### src/rtl/mem_port_arbiter.sv
// Two-requester arbiter for the single-port unified memory: Control FSM vs. loader/debug port.
// Fixed-latency req/ack sequencing with bounded loader starvation.
module mem_port_arbiter #(
    parameter int unsigned ADDR_W   = 16,
    parameter int unsigned DATA_W   = 32,
    parameter int unsigned MEM_LAT  = 2,
    parameter int unsigned MAX_WAIT = 4
) (
    input  logic              clk,
    input  logic              reset_n,

    input  logic              cpu_req,
    input  logic              cpu_we,
    input  logic [ADDR_W-1:0] cpu_addr,
    input  logic [DATA_W-1:0] cpu_wdata,
    output logic [DATA_W-1:0] cpu_rdata,
    output logic              cpu_ack,

    input  logic              ldr_req,
    input  logic              ldr_we,
    input  logic [ADDR_W-1:0] ldr_addr,
    input  logic [DATA_W-1:0] ldr_wdata,
    output logic [DATA_W-1:0] ldr_rdata,
    output logic              ldr_ack,

    output logic              mem_en,
    output logic              mem_we,
    output logic [ADDR_W-1:0] mem_addr,
    output logic [DATA_W-1:0] mem_wdata,
    input  logic [DATA_W-1:0] mem_rdata,

    output logic              busy
);

    localparam int LAT_W  = (MEM_LAT > 1) ? $clog2(MEM_LAT) : 1;
    localparam int WAIT_W = $clog2(MAX_WAIT + 1);

    typedef enum logic [1:0] {
        IDLE,
        GRANT_CPU,
        GRANT_LDR
    } state_t;

    state_t            state;
    logic [LAT_W-1:0]  lat_cnt;
    logic [WAIT_W-1:0] wait_cnt;

    logic pick_ldr;
    logic pick_cpu;
    logic wait_sat;

    always_comb begin
        wait_sat = (wait_cnt >= WAIT_W'(MAX_WAIT));
        pick_ldr = ldr_req && (!cpu_req || wait_sat);
        pick_cpu = cpu_req && !pick_ldr;
    end

    always_ff @(posedge clk or negedge reset_n) begin
        if (!reset_n) begin
            state     <= IDLE;
            lat_cnt   <= '0;
            wait_cnt  <= '0;
            cpu_rdata <= '0;
            cpu_ack   <= 1'b0;
            ldr_rdata <= '0;
            ldr_ack   <= 1'b0;
            mem_en    <= 1'b0;
            mem_we    <= 1'b0;
            mem_addr  <= '0;
            mem_wdata <= '0;
            busy      <= 1'b0;
        end else begin
            cpu_ack <= 1'b0;
            ldr_ack <= 1'b0;
            mem_en  <= 1'b0;

            // Loader starvation counter; the loader's own access window does not count as waiting.
            if (state == IDLE && pick_ldr)
                wait_cnt <= '0;
            else if (ldr_req && state != GRANT_LDR && !wait_sat)
                wait_cnt <= wait_cnt + WAIT_W'(1);

            case (state)
                IDLE: begin
                    if (pick_ldr) begin
                        state     <= GRANT_LDR;
                        busy      <= 1'b1;
                        mem_en    <= 1'b1;
                        mem_we    <= ldr_we;
                        mem_addr  <= ldr_addr;
                        mem_wdata <= ldr_wdata;
                        lat_cnt   <= LAT_W'(MEM_LAT - 1);
                    end else if (pick_cpu) begin
                        state     <= GRANT_CPU;
                        busy      <= 1'b1;
                        mem_en    <= 1'b1;
                        mem_we    <= cpu_we;
                        mem_addr  <= cpu_addr;
                        mem_wdata <= cpu_wdata;
                        lat_cnt   <= LAT_W'(MEM_LAT - 1);
                    end
                end

                GRANT_CPU, GRANT_LDR: begin
                    if (lat_cnt != '0) begin
                        lat_cnt <= lat_cnt - LAT_W'(1);
                    end else begin
                        state <= IDLE;
                        busy  <= 1'b0;
                        if (state == GRANT_CPU) begin
                            cpu_ack <= 1'b1;
                            if (!mem_we)
                                cpu_rdata <= mem_rdata;
                        end else begin
                            ldr_ack <= 1'b1;
                            if (!mem_we)
                                ldr_rdata <= mem_rdata;
                        end
                    end
                end

                default: begin
                    state <= IDLE;
                    busy  <= 1'b0;
                end
            endcase
        end
    end

    a_single_ack: assert property (@(posedge clk) disable iff (!reset_n)
        !(cpu_ack && ldr_ack));
    a_en_one_cycle: assert property (@(posedge clk) disable iff (!reset_n)
        mem_en |=> !mem_en);

endmodule

### config.mk
export PLATFORM = asap7
export DESIGN_NAME = mem_port_arbiter
export DESIGN_NICKNAME = d
export VERILOG_FILES = /design/src/rtl/mem_port_arbiter.sv
export SDC_FILE = /design/constraint.sdc
export NUM_CORES = 1
export LEC_CHECK = 0
export BUFFER_PORTS_ARGS = -buffer_cell BUFx2_ASAP7_75t_R
export CORE_AREA = 1.2 1.2 23.8 18.4
export CORNER = BC
export CTS_CLUSTER_DIAMETER = 15
export DETAILED_ROUTE_END_ITERATION = 12
export DIE_AREA = 0 0 25 19.6
export MAX_ROUTING_LAYER = M5
export PLACE_DENSITY_LB_ADDON = 0.05
export SYNTH_ARGS = -nofsm -noshare
export SYNTH_HDL_FRONTEND = slang
export SYNTH_SLANG_ARGS = --single-unit
### constraint.sdc
# times in ps, capacitances in fF
create_clock -name clk -period 210 [get_ports clk]
set_input_delay 21 -clock clk [delete_from_list [all_inputs] [get_ports clk]]
set_output_delay 21 -clock clk [all_outputs]
set_load 0.5 [all_outputs]
**Word level (Yosys, flattened, before mapping)**

Index checks and enable logic that the tools add are counted.

- Add/subtract/negate cells: 2
- Magnitude comparators: 1
- Equality and inequality tests: 5
- Multiplexer cells: 27
- Bitwise operators: 3
- Reductions and logical operators: 19

Operators by type and width:

| operator | number |
|---|---|
| $mux W32 | 2 |
| $mux W16 | 2 |
| $mux W1 | 15 |
| $reduce_and A4 Y1 | 2 |
| $mux W2 | 3 |
| $mux W3 | 2 |
| $reduce_and A2 Y1 | 3 |
| $reduce_bool A2 Y1 | 3 |
| $logic_and A1 B1 Y1 | 5 |
| $ne A2 B2 Y1 const B | 2 |
| $pmux W1 S2 | 2 |
| $pmux W2 S2 | 1 |
| $add A3 B1 Y3 const B | 1 |
| $ge A3 B3 Y1 const B | 1 |
| $logic_not A1 Y1 | 3 |
| $ne A3 B3 Y1 const B | 1 |
| $not A1 Y1 | 3 |
| $eq A2 B1 Y1 const B | 1 |
| $eq A2 B2 Y1 const B | 1 |
| $logic_not A2 Y1 | 1 |
| $reduce_or A2 Y1 | 1 |
| $logic_or A1 B1 Y1 | 1 |
| $sub A1 B1 Y1 const B | 1 |

- Register bits: 123
- Input bits: 134
- Output and inout bits: 117

**Depth between registers and ports, before layout**

Gate-level depths: netlist of the first run.

- Depth after elaboration: 8
- Gate-level depth with buffers: 7
- Mapped depth without buffers: 5

**Worst setup path before layout of the first run**

No wires, ideal clock.

- Path kind: reg2reg
- Start: reg state[0]
- End: reg mem_wdata[10]
- Data arrival time: 167.5 ps
- Required time: 195.4 ps
- Slack: 27.9 ps
- Cell stages (with the launch flop): 8
- Buffers on the path: 3
- Period minus slack after synthesis: 182.1 ps
- Cells stage by stage: DFFASRHQNx1 > BUFx3 > AND2x2 > OAI21x1 > INVx3 > BUFx6f > BUFx4f > OA22x2

- Cells in the longest elaborated chain, start to end: 2

RTL lines:

| element | RTL line | text |
|---|---|---|
| from (decl) | 44 | `state_t state;` |
| from (signal assigned) | 60 | `state <= IDLE;` |
| from (signal assigned) | 86 | `state <= GRANT_LDR;` |
| from (signal assigned) | 94 | `state <= GRANT_CPU;` |
| $logic_not A2 Y1 | 83 | `case (state)` |
| $reduce_and A2 Y1 (no source line) | -- |  |
| to (signal assigned) | 91 | `mem_wdata <= ldr_wdata;` |
| to (signal assigned) | 99 | `mem_wdata <= cpu_wdata;` |
| to (decl) | 29 | `output logic [DATA_W-1:0] mem_wdata,` |

Every way passes these cells.
A chain may end at the register's enable or synchronous reset.

**Worst setup path after layout of the first run**

- Start: reg state[0]
- End: reg mem_wdata[8]

Same word-level chain as after synthesis.

==> results.sh, run 1 <==
export IMPL_cp_arrival_ps=245
export IMPL_syn_inst=666
export IMPL_relSlewSlack_pct=65.97
export IMPL_num_vias=8570
export IMPL_wl_per_cell_um=2.139
export IMPL_grt_pass1_vias=8471
export IMPL_max_freq_mhz=4972
export IMPL_cts_path_max_buffers=2
export IMPL_dp_slack_ps=22.78
export IMPL_dpl_hpwl_um=2064
export IMPL_cp_required_ps=253
export IMPL_die_y_um=19.60
export IMPL_portBuffers=250
export IMPL_seqPwrFrac_pct=29.5
export IMPL_drt_wl_total_um=2991
export IMPL_worst_hold_path_type="input pin to flip-flop"
export IMPL_rows=63
export IMPL_finalWorstSetupSlack_ps=8.855
export IMPL_syn_avg_cell_area_um2=0.1424
export IMPL_numCtsBuffers=17
export IMPL_synth_distinct_cells=27
export IMPL_ant_nets=0
export IMPL_combPwrFrac_pct=47.0
export IMPL_design_final_nets=1393
export IMPL_cts_tree="built"
export IMPL_synthFlopType="DFFASRHQNx1"
export IMPL_gp_congestion=0.5576
export IMPL_place_inst=1134
export IMPL_fin_setup_tns_ps=0
export IMPL_die_w_um=25
export IMPL_power_switching_w=0.001996
export IMPL_p_per_area_nw_per_um2=41050
export IMPL_insertion_delay_ps=58
export IMPL_max_slew_worst_pin_slew_ps=108.9
export IMPL_cts_clk_slew_worst_paths_ps=10
export IMPL_antennaDiodeCount=0
export IMPL_clock_root_buffer="BUFx8"
export IMPL_cp_start_kind="flip-flop"
export IMPL_cts_setup_buffers=0
export IMPL_setup_violations=0
export IMPL_p_leak_nw=70.60
export IMPL_clock_power_share_pct=23.5
export IMPL_drtIter0Drc=148
export IMPL_grt_max_degree=46
export IMPL_path_max_fanout=43
export IMPL_placed_cell_area_um2=120.6
export IMPL_yosys_area_top_type="DFFASRHQNx1"
export IMPL_netlist_area_leader_share_pct=49.17
export IMPL_die_area_um2=490.0
export IMPL_synth_most_common_cell="INVx1"
export IMPL_syn_to_final_growth_pct=52.81
export IMPL_hold_violations=0
export IMPL_drv_slew=0
export IMPL_final_fill_count=2089
export IMPL_syn_area_um2=94.83
export IMPL_start_util_pct=24.76
export IMPL_stdcell_count=1398
export IMPL_postLayoutCellArea_um2=144.9
export IMPL_top_level_ports=251
export IMPL_viasPerCell=6.130
export IMPL_grt_overflow=0
export IMPL_skew_ps=3.466
export IMPL_grtUsageTotal_pct=9.649
export IMPL_layout_drive_gt1_share_pct=50.47
export IMPL_synth_common_cells="INVx1, DFFASRHQNx1, AND4x1, AO21x1, NAND2x1"
export IMPL_cap_violations=0
export IMPL_grt_pass1_wl_um=4560
export IMPL_final_core_util_pct=37.83
export IMPL_cts_sinks=123
export IMPL_worst_setup_path_type="flip-flop to flip-flop"
export IMPL_rsz0062_at_grt="no"
export IMPL_intPower_w=0.003953
export IMPL_core_um2=383.0
export IMPL_ys_ff_latch=123
export IMPL_status="complete, no violations"
export IMPL_yosys_warnings=1
export IMPL_yosys_top_cells_area="DFFASRHQNx1, AND4x1, OAI21x1"
export IMPL_ys_seq_area_share_pct=49.17
export IMPL_vdd_drop_max_mv=12.11
export IMPL_period_minus_slack_ps=201.1
export IMPL_cts_htree_levels=4
export IMPL_drtPass1Iterations=3
export IMPL_drcViolationCount=0
export IMPL_fin_crit_sh_pct=95.78
export IMPL_end_kind="flip-flop"
export IMPL_async_flop_share_pct=100.0
export IMPL_switching_share_pct=33.55
state kept, by name, indices dropped and copies added, names as in the netlist:
signal     cells
busy           1
cpu_ack        1
cpu_rdata     32
lat_cnt        1
ldr_ack        1
ldr_rdata     32
mem_addr      16
mem_en         1
mem_wdata     32
mem_we         1
state          2
wait_cnt       3
through the flow:
step	hold slack (ps)	power, W
after floorplan	4.097	0.003483
after global placement	32.19	0.004281
after detailed placement	31.63	0.004267
after CTS	0.3761	0.006007
after global routing	1.822	0.006198
final	3.158	0.005949
path summary, 6_finish.rpt:
check	start	to	slack, ps	depth (start not counted)
max	state[0]	mem_wdata[8]	9	6
min	ldr_addr[4]	mem_addr[4]	3	5
max reg2reg	state[0]	mem_wdata[8]	9	6
min reg2reg	ldr_rdata[15]	ldr_rdata[15]	40	1
max in group asynchronous	reset_n	ldr_rdata[15]	162	4
min in group asynchronous	reset_n	mem_addr[6]	6	4
kinds of logic (layout without fill, tap and decap cells):
group | after synthesis | after routing | synth area share (%)
AO/OA/AOI/OAI | 224 | 224 | 26.55
buffers and inverters | 186 | 670 | 11.01
other | 1 | 123 | 0.04613
flip-flops | 123 | 123 | 49.17
adder cells (fa/ha/maj) | 1 | 1 | 0.1384
AND/OR/NAND/NOR | 131 | 131 | 13.08
critical path, cell delays in order (launching register included):
cell,delay (ps)
DFFASRHQNx1,47
AND2x2,22
OAI21x1,12
INVx3,10
BUFx6f,20
OA22x2,31
BUFx2,13
power by group through the flow:
stage	Sequential [W]	Combinational [W]	Clock, W
global placement	0.00177	0.00251	0
floorplan	0.00175	0.00174	0
global route	0.00178	0.00297	0.00145
finish	0.00175	0.00280	0.00140
CTS	0.00176	0.00283	0.00142
detailed placement	0.00177	0.00249	0
routing by layer:
layer	GRT usage, %	vias to the layer above	wire length, µm
M4	2.828	179	226
M3	14.08	452	1348
M5	2.481	0	156
M1	-	3301	-
M6	-	0	0
M2	17.02	4638	1259
M7	-	-	0
cells in the final DEF, fill, tap and decap left out, types with 2 or more instances in the layout:
| cell | Yosys | final |
|---|---|---|
| OAI21x1 | 50 | 50 |
| INVx1 | 124 | 124 |
| BUFx3 | 3 | 19 |
| NAND2x1 | 55 | 55 |
| OA22x2 | 35 | 35 |
| TIEHIx1 | 1 | 123 |
| OA21x2 | 53 | 53 |
| BUFx16f | 0 | 16 |
| INVx3 | 1 | 4 |
| BUFx12 | 0 | 5 |
| AOI22x1 | 14 | 14 |
| AOI21x1 | 2 | 2 |
| OA211x2 | 2 | 2 |
| INVx4 | 0 | 2 |
| AND4x1 | 64 | 64 |
| AND3x1 | 4 | 4 |
| OR3x1 | 2 | 2 |
| BUFx6f | 5 | 13 |
| DFFASRHQNx1 | 123 | 123 |
| AND2x2 | 3 | 3 |
| BUFx2 | 51 | 483 |
| AOI211x1 | 2 | 2 |
| INVx5 | 0 | 2 |
| BUFx8 | 0 | 2 |
| AO21x1 | 64 | 64 |
area by class of cell:
| cell class | count | area, µm² | share of cell area (%) |
|---|---|---|---|
| tie cells | 123 | 5.380 | 3.713 |
| well taps | 126 | 3.674 | 2.535 |
| repair buffers | 513 | 38.62 | 26.65 |
| multi-input cells | 356 | 37.72 | 26.03 |
| inverters | 125 | 5.497 | 3.793 |
| flip-flops and latches | 123 | 46.63 | 32.18 |
| clock buffers | 25 | 6.794 | 4.689 |
| clock inverters | 7 | 0.5978 | 0.4125 |
timing repair:
| item | CTS | global route |
|---|---|---|
| hold buffers | 232 | 0 |
| endpoints found under the hold margin | 140 | 0 |
| resized for setup | 0 | 0 |
Note: power is estimated with default switching activity, not from simulation.
==> run 2, diff against run 1 <==
--- a/config.mk
+++ b/config.mk
@@ -6,13 +6,13 @@
 export NUM_CORES = 1
 export LEC_CHECK = 0
 export BUFFER_PORTS_ARGS = -buffer_cell BUFx2_ASAP7_75t_R
-export CORE_AREA = 1.2 1.2 23.8 18.4
+export CORE_AREA = 1.2 1.2 17.6 13.7
 export CORNER = BC
 export CTS_CLUSTER_DIAMETER = 15
 export DETAILED_ROUTE_END_ITERATION = 12
-export DIE_AREA = 0 0 25 19.6
+export DIE_AREA = 0 0 18.8 14.9
 export MAX_ROUTING_LAYER = M5
-export PLACE_DENSITY_LB_ADDON = 0.05
+export PLACE_DENSITY = 0.8
 export SYNTH_ARGS = -nofsm -noshare
 export SYNTH_HDL_FRONTEND = slang
 export SYNTH_SLANG_ARGS = --single-unit
==> run 2 against run 1 <==
  * Hold slack got worse by 2.3 ps
  * Utilization rose by 34 points
  * Global-route usage up 5.7 points
  * Sequential share of layout area increased by 0.54 points
  * Design area fell by 1.7%
  * Critical path type unchanged
  * Critical endpoint is now mem_wdata[0]
  * Highest routed layer unchanged
==> results.sh, run 2 (synthesis results as in run 1) <==
export IMPL_worst_setup_path_type="flip-flop to flip-flop"
export IMPL_skew_ps=3.968
export IMPL_die_w_um=18.80
export IMPL_design_final_nets=1403
export IMPL_cts_sinks=123
export IMPL_reg_top3="cpu_rdata: 32 flops, ldr_rdata: 32 flops, mem_wdata: 32 flops"
export IMPL_max_slew_worst_pin_slew_ps=124.2
export IMPL_p_per_area_nw_per_um2=39090
export IMPL_dp_slack_ps=29.22
export IMPL_num_vias=8983
export IMPL_final_common_cell="BUFx2"
export IMPL_period_minus_slack_ps=206.1
export IMPL_max_freq_mhz=4851
export IMPL_grt_pass1_vias=8273
export IMPL_die_area_um2=280.1
export IMPL_grt_pass1_wl_um=4253
export IMPL_top_level_ports=251
export IMPL_final_core_util_pct=71.92
export IMPL_dpl_hpwl_um=1754
export IMPL_multi_input_area_um2=37.72
export IMPL_seq_area_um2=46.63
export IMPL_worst_hold_path_type="input pin to flip-flop"
export IMPL_hold_violations=0
export IMPL_start_util_pct=47.86
export IMPL_fin_setup_tns_ps=0
export IMPL_wl_per_cell_um=1.981
export IMPL_final_fill_count=952
export IMPL_cp_arrival_ps=262
export IMPL_core_um2=198.1
export IMPL_clock_root_buffer="BUFx4"
export IMPL_rsz0062_at_grt="no"
export IMPL_cts_clk_slew_worst_paths_ps=12
export IMPL_drt_wl_total_um=2718
export IMPL_numCtsBuffers=17
export IMPL_rows=45
export IMPL_fin_crit_sh_pct=98.16
export IMPL_drv_slew=0
export IMPL_viasPerCell=6.547
export IMPL_syn_to_final_growth_pct=50.28
export IMPL_drcViolationCount=0
export IMPL_cap_violations=0
export IMPL_cp_required_ps=266
export IMPL_vdd_drop_max_mv=16.84
export IMPL_mostFrequentLayoutCells="BUFx2, INVx1, DFFASRHQNx1, TIEHIx1"
export IMPL_cts_path_max_buffers=2
export IMPL_finalWorstSetupSlack_ps=3.874
export IMPL_cts_htree_levels=4
export IMPL_path_max_fanout=45
export IMPL_layout_drive_gt1_share_pct=50.86
export IMPL_status="complete, no violations"
export IMPL_antennaDiodeCount=0
export IMPL_portBuffers=250
export IMPL_insertion_delay_ps=62
export IMPL_drtPass1Iterations=4
export IMPL_die_y_um=14.90
export IMPL_grt_overflow=0
export IMPL_cts_tree="built"
export IMPL_drtIter0Drc=239
export IMPL_cp_start_kind="flip-flop"
export IMPL_setup_violations=0
export IMPL_p_leak_nw=68.38
export IMPL_ant_nets=0
export IMPL_relSlewSlack_pct=61.18
export IMPL_end_kind="flip-flop"
export IMPL_gp_congestion=0.5894
export IMPL_grtUsageTotal_pct=15.30
export IMPL_grt_max_degree=49
## run 2: routing by layer
metal	vias to the layer above	routed length, µm	global-route usage, %	share of wire, %
M1	3321	-	-	-
M2	4661	919	27.08	34
M6	0	0	-	0
M4	178	358	3.854	13
M7	-	0	-	0
M3	823	1313	22.69	48
M5	0	126	4.247	4.6
## run 2: final cells by class
type / count / share of cell area [%]
clock buffer: 21 / 2.865
inverter: 125 / 3.857
tap: 90 / 1.842
timing repair buffer: 523 / 27.62
clock inverter: 11 / 0.8492
tie: 123 / 3.775
sequential: 123 / 32.72
multi-input combinational: 356 / 26.47
## run 2: power by group
group / internal [W] / switching (W) / leakage [nW]
combinational: 0.00146 / 0.00137 / 49.4
sequential: 0.00157 / 0.000181 / 14.4
clock: 0.000573 / 0.000413 / 4.62
## run 2: worst paths after layout
| check | from | endpoint | slack, ps | depth (start not counted) |
|---|---|---|---|---|
| max | wait_cnt[2] | mem_wdata[0] | 4 | 5 |
| min | ldr_wdata[31] | mem_wdata[31] | 0.8 | 5 |
| max reg2reg | wait_cnt[2] | mem_wdata[0] | 4 | 5 |
| min reg2reg | ldr_rdata[15] | ldr_rdata[15] | 42 | 1 |
| max in group asynchronous | reset_n | mem_addr[0] | 164 | 5 |
| min in group asynchronous | reset_n | mem_wdata[12] | 9 | 5 |
## run 2: repair_timing
action	in CTS	in global routing
endpoints found under the setup margin	0	0
hold endpoints to repair	145	19
hold buffers	226	19
resized for setup	0	0
setup buffers	0	0
## run 2: worst max-delay path, stage by stage, from the launching register on
cell	delay, ps
DFFASRHQNx1	54
AND2x2	27
BUFx6f	19
OA21x2	34
OA22x2	19
BUFx2	14
## run 2: metrics by stage
step	power, W	hold slack, ps	cell area (µm²)	std cells
after floorplan	0.003483	4.097	100.2	788
after global placement	0.004205	28.46	119.4	1095
after detailed placement	0.004232	28.55	119.4	1095
after CTS	0.005538	-14.96	141.1	1353
after global routing	0.005769	0.03233	142.5	1372
final	0.005571	0.8395	142.5	1372
